`config.mk`:
```
export PLATFORM = ihp-sg13g2
export DESIGN_NAME = i2c_encoder_target_flat
export DESIGN_NICKNAME = d
export VERILOG_FILES = /design/src/rtl/i2c_encoder_target_if.sv /design/src/rtl/i2c_encoder_target.sv /design/src/flat_wrapper.sv
export SDC_FILE = /design/constraint.sdc
export NUM_CORES = 1
export LEC_CHECK = 0
export BUFFER_PORTS_ARGS = -buffer_cell sg13g2_buf_1
export CELL_PAD_IN_SITES_DETAIL_PLACEMENT = 1
export CELL_PAD_IN_SITES_GLOBAL_PLACEMENT = 2
export CORE_ASPECT_RATIO = 0.7
export CORE_UTILIZATION = 36
export CTS_BUF_LIST = sg13g2_buf_8 sg13g2_buf_16
export DETAILED_ROUTE_END_ITERATION = 8
export PLACE_DENSITY = 0.79
export REMOVE_ABC_BUFFERS = 1
export SLEW_MARGIN = 20
export SYNTH_ARGS = -nofsm -noshare
export SYNTH_HDL_FRONTEND = slang
export SYNTH_SLANG_ARGS = --single-unit
```
`constraint.sdc`:
```
create_clock -name clock -period 1.45 [get_ports clock]
set_clock_uncertainty 0.05 [all_clocks]
set_input_delay 0.2175 -clock clock [delete_from_list [all_inputs] [get_ports clock]]
set_output_delay 0.2175 -clock clock [all_outputs]
set_load 0.005 [all_outputs]
```
`src/rtl/i2c_encoder_target_if.sv`:
```
// I2C pad-side signals between a bus controller and the AS5600-style target.
interface i2c_encoder_target_if;
    logic scl_in;
    logic sda_in;
    logic sda_drive_low;

    modport master (output scl_in, output sda_in, input sda_drive_low);
    modport slave  (input scl_in, input sda_in, output sda_drive_low);
endinterface

```
`src/rtl/i2c_encoder_target.sv`:
```
// I2C target emulating the AS5600 raw-angle/status registers at DEV_ADDR.
// Define I2C_TARGET_GLITCH_FILTER_EN to add a 3-sample majority filter on SCL/SDA.
//
// state     | meaning
// IDLE      | not addressed; ignore bus until START
// ADDR      | shifting in address + R/W
// ADDR_ACK  | driving ACK for our address
// PTR       | receiving register pointer
// PTR_ACK   | driving ACK for pointer byte
// WDATA     | receiving (discarded) write data
// WDATA_ACK | driving ACK for write data
// RDATA     | shifting out read byte MSB first
// RDATA_ACK | sampling controller ACK/NACK
module i2c_encoder_target #(
    parameter logic [6:0] DEV_ADDR   = 7'h36,
    parameter logic [7:0] STATUS_REG = 8'h0B,
    parameter logic [7:0] ANGLE_REG  = 8'h0C
) (
    input  logic                clock,
    input  logic                reset_n,
    i2c_encoder_target_if.slave bus,
    input  logic [11:0]         angle_in,
    input  logic                magnet_detected,
    output logic                busy,
    output logic [7:0]          reg_ptr,
    output logic                rd_strobe
);

    typedef enum logic [3:0] {
        IDLE, ADDR, ADDR_ACK, PTR, PTR_ACK, WDATA, WDATA_ACK, RDATA, RDATA_ACK
    } state_t;

    logic [1:0] scl_sync, sda_sync;
    logic       scl_line, sda_line;
    logic       scl_q, sda_q;

    always_ff @(posedge clock or negedge reset_n) begin
        if (!reset_n) begin
            scl_sync <= 2'b11;
            sda_sync <= 2'b11;
        end else begin
            scl_sync <= {scl_sync[0], bus.scl_in};
            sda_sync <= {sda_sync[0], bus.sda_in};
        end
    end

`ifdef I2C_TARGET_GLITCH_FILTER_EN
    logic [1:0] scl_hist, sda_hist;
    logic       scl_filt, sda_filt;

    // Majority over the current and two previous samples drops single-cycle pulses.
    always_ff @(posedge clock or negedge reset_n) begin
        if (!reset_n) begin
            scl_hist <= 2'b11;
            sda_hist <= 2'b11;
            scl_filt <= 1'b1;
            sda_filt <= 1'b1;
        end else begin
            scl_hist <= {scl_hist[0], scl_sync[1]};
            sda_hist <= {sda_hist[0], sda_sync[1]};
            scl_filt <= (scl_sync[1] & scl_hist[0]) | (scl_sync[1] & scl_hist[1]) |
                        (scl_hist[0] & scl_hist[1]);
            sda_filt <= (sda_sync[1] & sda_hist[0]) | (sda_sync[1] & sda_hist[1]) |
                        (sda_hist[0] & sda_hist[1]);
        end
    end

    assign scl_line = scl_filt;
    assign sda_line = sda_filt;
`else
    assign scl_line = scl_sync[1];
    assign sda_line = sda_sync[1];
`endif

    always_ff @(posedge clock or negedge reset_n) begin
        if (!reset_n) begin
            scl_q <= 1'b1;
            sda_q <= 1'b1;
        end else begin
            scl_q <= scl_line;
            sda_q <= sda_line;
        end
    end

    logic scl_rise, scl_fall, start_cond, stop_cond;
    assign scl_rise   = scl_line & ~scl_q;
    assign scl_fall   = ~scl_line & scl_q;
    assign start_cond = scl_line & scl_q & sda_q & ~sda_line;
    assign stop_cond  = scl_line & scl_q & ~sda_q & sda_line;

    function automatic logic [7:0] read_map(input logic [7:0] ptr, input logic [11:0] ang,
                                            input logic md);
        logic [7:0] off;
        read_map = 8'h00;
        off      = ptr - ANGLE_REG;
        if (ptr == STATUS_REG)
            read_map = {2'b00, md, 5'b00000};
        else if (off < 8'd4)
            read_map = off[0] ? ang[7:0] : {4'h0, ang[11:8]};
    endfunction

    state_t      state_q, state_nxt;
    logic [3:0]  bits_q, bits_nxt;
    logic [7:0]  shift_q, shift_nxt;
    logic [7:0]  tx_q, tx_nxt;
    logic        rw_q, rw_nxt;
    logic        ack_ph_q, ack_ph_nxt;
    logic        sda_drv_q, sda_drv_nxt;
    logic        busy_q, busy_nxt;
    logic [7:0]  ptr_q, ptr_nxt;
    logic        strobe_q, strobe_nxt;
    logic [11:0] snap_ang_q, snap_ang_nxt;
    logic        snap_md_q, snap_md_nxt;
    logic [7:0]  ptr_inc, cur_byte, next_byte;

    assign ptr_inc   = ptr_q + 8'd1;
    assign cur_byte  = read_map(ptr_q, snap_ang_q, snap_md_q);
    assign next_byte = read_map(ptr_inc, snap_ang_q, snap_md_q);

    always_ff @(posedge clock or negedge reset_n) begin
        if (!reset_n) begin
            state_q    <= IDLE;
            bits_q     <= 4'd0;
            shift_q    <= 8'h00;
            tx_q       <= 8'h00;
            rw_q       <= 1'b0;
            ack_ph_q   <= 1'b0;
            sda_drv_q  <= 1'b0;
            busy_q     <= 1'b0;
            ptr_q      <= 8'h00;
            strobe_q   <= 1'b0;
            snap_ang_q <= 12'h000;
            snap_md_q  <= 1'b0;
        end else begin
            state_q    <= state_nxt;
            bits_q     <= bits_nxt;
            shift_q    <= shift_nxt;
            tx_q       <= tx_nxt;
            rw_q       <= rw_nxt;
            ack_ph_q   <= ack_ph_nxt;
            sda_drv_q  <= sda_drv_nxt;
            busy_q     <= busy_nxt;
            ptr_q      <= ptr_nxt;
            strobe_q   <= strobe_nxt;
            snap_ang_q <= snap_ang_nxt;
            snap_md_q  <= snap_md_nxt;
        end
    end

    always_comb begin
        state_nxt    = state_q;
        bits_nxt     = bits_q;
        shift_nxt    = shift_q;
        tx_nxt       = tx_q;
        rw_nxt       = rw_q;
        ack_ph_nxt   = ack_ph_q;
        sda_drv_nxt  = sda_drv_q;
        busy_nxt     = busy_q;
        ptr_nxt      = ptr_q;
        strobe_nxt   = 1'b0;
        snap_ang_nxt = snap_ang_q;
        snap_md_nxt  = snap_md_q;

        if (start_cond) begin
            state_nxt   = ADDR;
            bits_nxt    = 4'd8;
            sda_drv_nxt = 1'b0;
        end else if (stop_cond) begin
            state_nxt   = IDLE;
            sda_drv_nxt = 1'b0;
            busy_nxt    = 1'b0;
        end else begin
            case (state_q)
                IDLE: ;
                ADDR: begin
                    if (scl_rise) begin
                        shift_nxt = {shift_q[6:0], sda_line};
                        bits_nxt  = bits_q - 4'd1;
                        if (bits_q == 4'd1) begin
                            if (shift_q[6:0] == DEV_ADDR) begin
                                busy_nxt   = 1'b1;
                                rw_nxt     = sda_line;
                                ack_ph_nxt = 1'b0;
                                state_nxt  = ADDR_ACK;
                            end else begin
                                state_nxt = IDLE;
                            end
                        end
                    end
                end
                ADDR_ACK: begin
                    if (scl_fall) begin
                        if (!ack_ph_q) begin
                            sda_drv_nxt = 1'b1;
                            ack_ph_nxt  = 1'b1;
                            // Freeze the angle once so both bytes of a read are coherent.
                            if (rw_q) begin
                                snap_ang_nxt = angle_in;
                                snap_md_nxt  = magnet_detected;
                            end
                        end else begin
                            ack_ph_nxt = 1'b0;
                            bits_nxt   = 4'd8;
                            if (!rw_q) begin
                                sda_drv_nxt = 1'b0;
                                state_nxt   = PTR;
                            end else begin
                                sda_drv_nxt = ~cur_byte[7];
                                tx_nxt      = {cur_byte[6:0], 1'b0};
                                strobe_nxt  = 1'b1;
                                state_nxt   = RDATA;
                            end
                        end
                    end
                end
                PTR: begin
                    if (scl_rise) begin
                        shift_nxt = {shift_q[6:0], sda_line};
                        bits_nxt  = bits_q - 4'd1;
                        if (bits_q == 4'd1) begin
                            ptr_nxt    = {shift_q[6:0], sda_line};
                            ack_ph_nxt = 1'b0;
                            state_nxt  = PTR_ACK;
                        end
                    end
                end
                PTR_ACK, WDATA_ACK: begin
                    if (scl_fall) begin
                        if (!ack_ph_q) begin
                            sda_drv_nxt = 1'b1;
                            ack_ph_nxt  = 1'b1;
                        end else begin
                            sda_drv_nxt = 1'b0;
                            ack_ph_nxt  = 1'b0;
                            bits_nxt    = 4'd8;
                            state_nxt   = WDATA;
                        end
                    end
                end
                WDATA: begin
                    if (scl_rise) begin
                        bits_nxt = bits_q - 4'd1;
                        if (bits_q == 4'd1) begin
                            ptr_nxt    = ptr_inc;
                            ack_ph_nxt = 1'b0;
                            state_nxt  = WDATA_ACK;
                        end
                    end
                end
                RDATA: begin
                    if (scl_rise && bits_q != 4'd0) begin
                        bits_nxt = bits_q - 4'd1;
                    end else if (scl_fall) begin
                        if (bits_q != 4'd0) begin
                            sda_drv_nxt = ~tx_q[7];
                            tx_nxt      = {tx_q[6:0], 1'b0};
                        end else begin
                            sda_drv_nxt = 1'b0;
                            state_nxt   = RDATA_ACK;
                        end
                    end
                end
                RDATA_ACK: begin
                    // The pointer moves past every byte sent, whether ACKed or NACKed.
                    if (scl_rise) begin
                        ptr_nxt = ptr_inc;
                        if (!sda_line) begin
                            tx_nxt     = next_byte;
                            bits_nxt   = 4'd8;
                            strobe_nxt = 1'b1;
                            state_nxt  = RDATA;
                        end else begin
                            state_nxt = IDLE;
                        end
                    end
                end
                default: state_nxt = IDLE;
            endcase
        end
    end

    assign bus.sda_drive_low = sda_drv_q;
    assign busy              = busy_q;
    assign reg_ptr           = ptr_q;
    assign rd_strobe         = strobe_q;

endmodule

```
`src/flat_wrapper.sv`:
```
// flat-port wrapper written by rule: the top's interface ports become plain ports
module i2c_encoder_target_flat 
#(
    parameter logic [6:0] DEV_ADDR   = 7'h36,
    parameter logic [7:0] STATUS_REG = 8'h0B,
    parameter logic [7:0] ANGLE_REG  = 8'h0C
)
  (clock, reset_n, angle_in, magnet_detected, busy, reg_ptr, rd_strobe, bus_scl_in, bus_sda_in, bus_sda_drive_low);
  i2c_encoder_target_if bus_i ();
  input  logic clock;
  input  logic reset_n;
  input  logic [11:0] angle_in;
  input  logic magnet_detected;
  output logic busy;
  output logic [7:0] reg_ptr;
  output logic rd_strobe;
  input wire logic [$bits(bus_i.scl_in)-1:0] bus_scl_in;
  input wire logic [$bits(bus_i.sda_in)-1:0] bus_sda_in;
  output wire logic [$bits(bus_i.sda_drive_low)-1:0] bus_sda_drive_low;
  assign bus_i.scl_in = bus_scl_in;
  assign bus_i.sda_in = bus_sda_in;
  assign bus_sda_drive_low = bus_i.sda_drive_low;
  i2c_encoder_target #(.DEV_ADDR(DEV_ADDR), .STATUS_REG(STATUS_REG), .ANGLE_REG(ANGLE_REG)) u_core (.clock(clock), .reset_n(reset_n), .bus(bus_i), .angle_in(angle_in), .magnet_detected(magnet_detected), .busy(busy), .reg_ptr(reg_ptr), .rd_strobe(rd_strobe));
endmodule
```
==> out/metrics.cfg, run 1 <==
[run_status]
status=finished, violations left
violations=setup timing

[setup_path]
reg2reg_depth=6
rrSetupSlack_ns=-0.02
crit_fanout=4
required_ns=1.47
critical_path_class=register to register
timing.rr.end=u_core.state_q[0]$_DFFE_PN0P_
startpoint_type=register
r2r_start=u_core.scl_sync[1]$_DFF_PN1_
cp.arrival_ns=1.49
end_kind=register

[floorplan]
dieArea_um2=25200
coreArea_um2=14400
dieWidth_um=182
die_h_um=138
initial_core_util_pct=37.9
num_tap_cells=0
rows=26
ios=28

[min_path]
min-delay-start=bus_sda_in
min_path_type=primary input to register
whs_path_depth=2
hold_end=u_core.sda_sync[0]$_DFF_PN1_

[clock_network]
root_buffer=buf_8
insertion_delay_ns=0.18
cts_tree=done
path_clk_slew_ns=0.03
cts_max_level=3
clock-sinks=55
postCtsHoldBufs=0
cts_made_buffers=9
clk_path_buf_depth=2

[yosys]
yosysMostFrequentCell=dfrbpq_1
netlist_area_um2=5470
synth_top_area_share_pct=49.3
yosys-top-cells-count=dfrbpq_1, o21ai_1, mux2_1
synthTopCellsByArea=dfrbpq_1, mux2_1, o21ai_1
synth-main-ff-cell=dfrbpq_1
seq_area_frac_synth_pct=49.3
synthCells=321
yosysUniqueCellTypes=31
ys_warn_count=1
synth_top_area_cell=dfrbpq_1
ys_ff_latch=55
synth_area_per_cell_um2=17.0

[final_layout]
diodes=0
drive_gt1_share_pct=11.6
area_delta_synth_final_pct=18.4
nets=440
final_util_pct=44.9
final_cells=422

[routing]
vias_per_cell=6.45
drt-pass1-iter-count=4
wl_per_cell_um=28.2
ant_nets=0
drt_drc_violations_left=0
dr_total_vias=2723
routed_wl_um=11900
first_iter_violations=100

[sta]
rsz0062_at_grt=yes
slew_viol_final=0
setup_viol=2
relSlewSlack_pct=89.1
hold_viol=0
whs_ns=0.0935
post-route-period-util_pct=102
drv_fanout=0
worst_slew_pin_slew_ns=0.274
fin_ws_ns=-0.0238
period_minus_slack_ns=1.47
clock.fmax_ghz=0.679

[global_routing]
grt_overflow_total=0
grtUsageTotal_pct=6.56
first_global_vias=3030
grt_pass1_wl_um=19100
antenna_found_initial=0
grt_start_max_net_pins=9

[placed_design]
pre_cts_ws_ns=-0.0619
dp_hpwl_um=9270
dp_cells=402
place_congestion=0.457
port-buffer-count=27

[power]
power.density_nw_per_um2=491
peakVddDrop_mv=3.95
power_leakage_nw=489

[job]
maxCapViolCount=0

state kept, by name (all words and copies together) (netlist names), 2 cells and up:
name,cells
u_core.snap_ang_q,12
u_core.bits_q,4
u_core.sda_sync,2
u_core.shift_q,7
u_core.scl_sync,2
u_core.state_q,4
u_core.reg_ptr,8
u_core.tx_q,8
repair_timing:
action                     4_1_cts  5_1_grt
pin swaps                        5        8
gates cloned                     0        0
setup endpoints to repair        4       29
gates resized for setup          0       21
setup buffers                    4        7
worst max-delay path, cell delays in order (launching register included):
cell      delay (ns)
dfrbpq_2        0.21
nand2b_2        0.13
or4_1           0.23
a221oi_1        0.20
nand3_1         0.17
a221oi_1        0.26
a21o_1          0.12
power breakdown:
group          internal [W]  switching, W
clock network      0.000459      0.000373
registers           0.00213     0.0000461
logic             0.0000762     0.0000913
total               0.00267      0.000511
metrics by stage:
step                instance area, um^2  power (W)  TNS [ns]
global placement                   6120    0.00235   -0.0883
detailed placement                 6120    0.00236    -0.146
CTS                                6370    0.00319         0
floorplan                          5300    0.00227     -3.13
global route                       6480    0.00328    -0.291
finish                             6480    0.00318   -0.0441
worst max-delay path by stage:
| stage | start | end | slack (ns) | cells past startpoint |
|---|---|---|---|---|
| 2_1_floorplan | u_core.state_q[2]$_DFFE_PN0P_ | u_core.tx_q[1]$_DFFE_PN0P_ | -0.30 | 5 |
| 3_3_place_gp | u_core.scl_sync[1]$_DFF_PN1_ | u_core.state_q[0]$_DFFE_PN0P_ | -0.04 | 6 |
| 3_5_place_dp | u_core.scl_q$_DFF_PN1_ | u_core.state_q[0]$_DFFE_PN0P_ | -0.06 | 6 |
| 4_1_cts | u_core.scl_sync[1]$_DFF_PN1_ | u_core.state_q[0]$_DFFE_PN0P_ | 0.01 | 6 |
| 5_1_grt | u_core.state_q[3]$_DFFE_PN0P_ | u_core.state_q[0]$_DFFE_PN0P_ | -0.09 | 8 |
| 6_report | u_core.scl_sync[1]$_DFF_PN1_ | u_core.state_q[0]$_DFFE_PN0P_ | -0.02 | 6 |
cells by family (layout without fill, tap and decap cells):
family / after synthesis / in the layout / share of synthesized area [%]
and+or+nand+nor: 111 / 111 / 18.9
buffers and inverters: 33 / 134 / 4.68
xor gates and xnor gates: 3 / 3 / 0.796
AOI/OAI and AO/OA: 89 / 89 / 16.3
DFF: 55 / 55 / 49.3
muxes: 30 / 30 / 9.95
layout by cell type, fill, tap and decap left out, types with 2 or more instances in the layout:
master    count
buf_1        90
dfrbpq_1     48
o21ai_1      33
mux2_1       30
a21oi_1      26
nand2_1      19
inv_1        17
a22oi_1      16
nor2_1       15
buf_8        14
nand3_1      11
buf_2        11
nand2b_1      9
nor2b_1       9
and2_1        7
a21o_1        7
dfrbpq_2      7
a221oi_1      6
or4_1         5
nor3_1        5
nand4_1       4
nor4_1        4
and3_1        4
nor3_2        3
nor2_2        3
nand3b_1      3
nor2b_2       2
xnor2_1       2
nand2b_2      2
buf_4         2
final cells by class:
class,instances,area [um^2]
fillers,1018,7960
flip-flops and latches,55,2710
multi-input cells,233,2560
repair buffers,108,900
clock buffers,9,212
inverters,16,87.1
clock inverters,1,5.44
per-layer routing:
layer | up-vias | wire length, um | GRT usage (%)
Metal1 | 1405 | - | -
Metal2 | 1281 | 5800 | 14.4
Metal3 | 34 | 5950 | 12.0
Metal4 | 3 | 148 | 0
Metal5 | - | 8 | 0
Note: power is estimated with default switching activity, not from simulation.
==> inputs of run 2 (changes only) <==
Settings changed: CORE_ASPECT_RATIO 0.7 to 1.2, CORE_MARGIN from default to 24.
==> out/metrics.cfg, run 2 (synthesized netlist as in run 1, its figures left out) <==
[placed_design]
dp_hpwl_um=9170  ; was 9270 um
port-buffer-count=27  ; unchanged
pre_cts_ws_ns=-0.0667  ; was -0.0619 ns
place_area_um2=6040  ; was 6120 um^2
place_congestion=0.485  ; was 0.457

[setup_path]
required_ns=1.46  ; was 1.47 ns
crit_fanout=8  ; was 4
cp_common_cell=a221oi_1  ; unchanged
path_cells=nand2b_2, or4_1, a221oi_1, nand3_1, a221oi_1, buf_2, a21o_1  ; was nand2b_2, or4_1, a221oi_1, nand3_1, a221oi_1, a21o_1
critical_path_class=register to register  ; unchanged
startpoint_type=register  ; unchanged
cp.arrival_ns=1.47  ; was 1.49 ns
cp_top_family=simple AND/OR/NAND/NOR gates  ; was compound AO/OA/AOI/OAI gates
critPathMaxStageDelay_ns=0.24  ; was 0.26 ns
cpMaxStageDelayCell=or4_1  ; was a221oi_1
rrSetupSlack_ns=-0.009  ; was -0.02 ns
critPathBufInv=1  ; was 0
end_kind=register  ; unchanged

[routing]
vias_per_cell=6.35  ; was 6.45
dr_total_vias=2654  ; was 2723
wl_per_cell_um=27.9  ; was 28.2 um
drt_drc_violations_left=0  ; unchanged
drt-pass1-iter-count=4  ; unchanged
ant_nets=0  ; unchanged
routed_wl_um=11700  ; was 11900 um
first_iter_violations=161  ; was 100

[clock_network]
clk_path_buf_depth=2  ; unchanged
clock-sinks=55  ; unchanged
cts_max_level=3  ; unchanged
cts_tree=done  ; unchanged
insertion_delay_ns=0.18  ; about the same
path_clk_slew_ns=0.03  ; about the same
root_buffer=buf_8  ; unchanged
postCtsHoldBufs=0  ; unchanged
cts_made_buffers=9  ; unchanged

[min_path]
min_path_type=primary input to register  ; unchanged

[final_layout]
layout_commonest_cell=buf_1  ; unchanged
area_delta_synth_final_pct=17.0  ; was 18.4%
final_util_pct=43.1  ; was 44.9%
nets=436  ; was 440
mostFrequentLayoutCells=buf_1, dfrbpq_1, o21ai_1  ; unchanged
num-fill-cells=1047  ; was 1018
largest_register=u_core.snap_ang_q  ; unchanged
diodes=0  ; unchanged
drive_gt1_share_pct=10.0  ; was 11.6%
largest_reg_flops=12  ; unchanged
fin_area_um2=6400  ; was 6480 um^2

[sta]
whs_ns=0.0961  ; was 0.0935 ns
fin_ws_ns=-0.00930  ; was -0.0238 ns
worst_slew_pin_slew_ns=0.332  ; was 0.274 ns
slew_viol_final=0  ; unchanged
setup_viol=2  ; unchanged
relSlewSlack_pct=86.8  ; was 89.1%
rsz0062_at_grt=yes  ; unchanged
hold_viol=0  ; unchanged
period_minus_slack_ns=1.46  ; was 1.47 ns
drv_fanout=0  ; unchanged
setup_tns_ns=-0.0174  ; was -0.0441 ns
post-route-period-util_pct=101  ; was 102%
clock.fmax_ghz=0.685  ; was 0.679 GHz

[global_routing]
first_global_vias=2801  ; was 3030
grt_overflow_total=0  ; unchanged
grt_start_max_net_pins=9  ; unchanged
grt_pass1_wl_um=18500  ; was 19100 um
grtUsageTotal_pct=5.43  ; was 6.56%
antenna_found_initial=0  ; unchanged

[job]
maxCapViolCount=0  ; unchanged

[floorplan]
rows=35  ; was 26
dieWidth_um=161  ; was 182 um
ios=28  ; unchanged
initial_core_util_pct=36.8  ; was 37.9%
dieArea_um2=29400  ; was 25200 um^2
die_h_um=183  ; was 138 um
num_tap_cells=0  ; unchanged
coreArea_um2=14900  ; was 14400 um^2

[run_status]
violations=setup timing  ; unchanged
status=finished, violations left  ; unchanged

[power]
peakVddDrop_mv=4.17  ; was 3.95 mV
power_leakage_nw=518  ; was 489 nW
power.density_nw_per_um2=493  ; was 491 nW/um^2

-- run 2: routing by layer --
| layer | vias up | track usage (%) | wire (um) |
|---|---|---|---|
| Metal3 | 38 | 7.81 | 4640 |
| Metal1 | 1394 | - | - |
| Metal4 | 0 | 0 | 182 |
| Metal5 | - | 0 | 0 |
| Metal2 | 1222 | 14.7 | 6830 |
-- run 2: path summary, 6_finish.rpt --
check,startpoint,end,cells after the start
max,u_core.scl_sync[1]$_DFF_PN1_,u_core.state_q[0]$_DFFE_PN0P_,7
min,bus_scl_in,u_core.scl_sync[0]$_DFF_PN1_,2
max reg2reg,u_core.scl_sync[1]$_DFF_PN1_,u_core.state_q[0]$_DFFE_PN0P_,7
min reg2reg,u_core.scl_sync[0]$_DFF_PN1_,u_core.scl_sync[1]$_DFF_PN1_,0
max in group asynchronous,reset_n,u_core.shift_q[6]$_DFFE_PN0P_,3
min in group asynchronous,reset_n,u_core.tx_q[7]$_DFFE_PN0P_,1
-- run 2: metrics by stage --
stage	power [W]	std cells
floorplan	0.00227	304
global placement	0.00235	398
detailed placement	0.00236	398
CTS	0.00318	412
global route	0.00326	418
finish	0.00315	418
-- run 2: report_power, final --
part	internal (W)	total, W	switching [W]
registers	0.00213	0.00218	0.0000473
logic	0.0000748	0.000166	0.0000913
clock network	0.000459	0.000809	0.000350
-- run 2: what timing repair did --
item                                    4_1_cts  5_1_grt
pin swaps                                     4        7
resized for setup                             1       14
endpoints found under the setup margin        3       30
hold endpoints to repair                      0        0
setup buffers                                 4        6
-- run 2: layout make-up --
cell class | instances | area, um^2 | share of cell area (%)
flip-flops and latches | 55 | 2700 | 42.2
repair buffers | 104 | 833 | 13.0
multi-input cells | 233 | 2560 | 40.0
clock inverters | 1 | 5.44 | 0.0851
inverters | 16 | 87.1 | 1.36
clock buffers | 9 | 212 | 3.32
-- run 2: worst register-to-register path: cells and delay by family, from the launching register on --
family,cells,stage delay [ns]
AOI/OAI and AO/OA,3,0.45
buffers and inverters,1,0.12
DFF,1,0.21
and+or+nand+nor,3,0.53
==> inputs of run 3 (changes only) <==
Settings changed: CORE_MARGIN 24 to default.
==> out/metrics.cfg, run 3 (synthesized netlist as in run 1, its figures left out) <==
[global_routing]
first_global_vias=2812  ; was 2801
antenna_found_initial=0  ; unchanged
grt_pass1_wl_um=18000  ; was 18500 um
grt_overflow_total=0  ; unchanged
grtUsageTotal_pct=6.35  ; was 5.43%
grt_start_max_net_pins=9  ; unchanged

[sta]
post-route-period-util_pct=103  ; was 101%
period_minus_slack_ns=1.49  ; was 1.46 ns
hold_viol=0  ; unchanged
clock.fmax_ghz=0.672  ; was 0.685 GHz
fin_ws_ns=-0.0389  ; was -0.00930 ns
setup_tns_ns=-0.0778  ; was -0.0174 ns
rsz0062_at_grt=yes  ; unchanged
drv_fanout=0  ; unchanged
setup_viol=2  ; unchanged
worst_slew_pin_slew_ns=0.372  ; was 0.332 ns
slew_viol_final=0  ; unchanged
whs_ns=0.0914  ; was 0.0961 ns
relSlewSlack_pct=85.2  ; was 86.8%

[final_layout]
final_util_pct=43.6  ; was 43.1%
drive_gt1_share_pct=11.5  ; was 10.0%
largest_register=u_core.snap_ang_q  ; unchanged
area_delta_synth_final_pct=18.1  ; was 17.0%
diodes=0  ; unchanged
largest_reg_flops=12  ; unchanged
fin_area_um2=6460  ; was 6400 um^2
num-fill-cells=1050  ; was 1047
layout_commonest_cell=buf_1  ; unchanged
mostFrequentLayoutCells=buf_1, dfrbpq_1, o21ai_1  ; unchanged
nets=434  ; was 436

[clock_network]
cts_max_level=3  ; unchanged
cts_made_buffers=9  ; unchanged
postCtsHoldBufs=0  ; unchanged
clock-sinks=55  ; unchanged
insertion_delay_ns=0.18  ; about the same
clk_path_buf_depth=2  ; unchanged
path_clk_slew_ns=0.03  ; about the same
root_buffer=buf_8  ; unchanged
cts_tree=done  ; unchanged

[placed_design]
dp_hpwl_um=8900  ; was 9170 um
place_area_um2=6070  ; was 6040 um^2
place_congestion=0.494  ; was 0.485
port-buffer-count=27  ; unchanged

[setup_path]
r2r_start=u_core.scl_q$_DFF_PN1_  ; was u_core.scl_sync[1]$_DFF_PN1_
crit_fanout=4  ; was 8
critical_path_class=register to register  ; unchanged
startpoint_type=register  ; unchanged
end_kind=register  ; unchanged
cp-startpoint=u_core.scl_q$_DFF_PN1_  ; was u_core.scl_sync[1]$_DFF_PN1_
cp_common_cell=a221oi_1  ; unchanged
rrSetupSlack_ns=-0.04  ; was -0.009 ns
path_cells=buf_8, nand2b_2, or4_1, a221oi_1, nand3_1, a221oi_1, a21o_1  ; was nand2b_2, or4_1, a221oi_1, nand3_1, a221oi_1, buf_2, a21o_1
required_ns=1.46  ; about the same
critPathMaxStageDelay_ns=0.26  ; was 0.24 ns
cp.arrival_ns=1.50  ; was 1.47 ns
cpMaxStageDelayCell=a221oi_1  ; was or4_1

[routing]
dr_total_vias=2705  ; was 2654
wl_per_cell_um=27.6  ; was 27.9 um
first_iter_violations=134  ; was 161
drt-pass1-iter-count=4  ; unchanged
drt_drc_violations_left=0  ; unchanged
vias_per_cell=6.50  ; was 6.35
routed_wl_um=11500  ; was 11700 um
ant_nets=0  ; unchanged

[floorplan]
die_h_um=170  ; was 183 um
dieWidth_um=148  ; was 161 um
initial_core_util_pct=37.0  ; was 36.8%
coreArea_um2=14800  ; was 14900 um^2
num_tap_cells=0  ; unchanged
dieArea_um2=25100  ; was 29400 um^2
ios=28  ; unchanged
rows=35  ; unchanged

[power]
p_total_w=0.00316  ; was 0.00315 W
peakVddDrop_mv=3.05  ; was 4.17 mV
power_leakage_nw=512  ; was 518 nW
power.density_nw_per_um2=490  ; was 493 nW/um^2

[job]
maxCapViolCount=0  ; unchanged

[min_path]
min-delay-start=bus_scl_in  ; unchanged
min_path_type=primary input to register  ; unchanged

[run_status]
status=finished, violations left  ; unchanged
violations=setup timing  ; unchanged

## run 3: power by group
group / total (W) / internal (W) / switching, W
clock network: 0.000816 / 0.000459 / 0.000356
logic: 0.000168 / 0.0000768 / 0.0000914
registers: 0.00218 / 0.00213 / 0.0000477
total: 0.00316 / 0.00267 / 0.000495
## run 3: cell type report
class                      instances  area, um^2  area share, %
clock buffer                       9         212           3.29
clock inverter                     1        5.44         0.0843
inverter                          16        87.1           1.35
multi-input combinational        233        2570           39.9
sequential                        55        2710           41.9
timing repair buffer             102         873           13.5
## run 3: metal layers
metal	track usage, %	wire (um)
Metal5	0	0
Metal2	16.8	6490
Metal4	0.111	312
Metal3	9.37	4660
## run 3: final timing paths
| path | end | cells past startpoint |
|---|---|---|
| max | u_core.state_q[0]$_DFFE_PN0P_ | 7 |
| min | u_core.scl_sync[0]$_DFF_PN1_ | 2 |
| max reg2reg | u_core.state_q[0]$_DFFE_PN0P_ | 7 |
| min reg2reg | u_core.scl_sync[1]$_DFF_PN1_ | 0 |
| max in group asynchronous | u_core.reg_ptr[7]$_DFFE_PN0P_ | 3 |
| min in group asynchronous | u_core.tx_q[4]$_DFFE_PN0P_ | 2 |
## run 3: per-stage QoR
stage	instances	setup slack (ns)
6_report	416	-0.0389
5_1_grt	416	-0.0986
4_1_cts	410	0.00218
3_5_place_dp	398	-0.0407
3_3_place_gp	398	-0.0146
2_1_floorplan	304	-0.302
## run 3: repair_timing
item | 4_1_cts | 5_1_grt
pin swaps | 4 | 10
resized for setup | 5 | 23
endpoints found under the setup margin | 8 | 27
setup buffers | 2 | 6
## run 3: worst max-delay path: cells and delay by family, from the launching register on
| family | cells | cell delay (ns) |
|---|---|---|
| buffers and inverters | 1 | 0.08 |
| and+or+nand+nor | 3 | 0.47 |
| DFF | 1 | 0.21 |
| AOI/OAI and AO/OA | 3 | 0.58 |
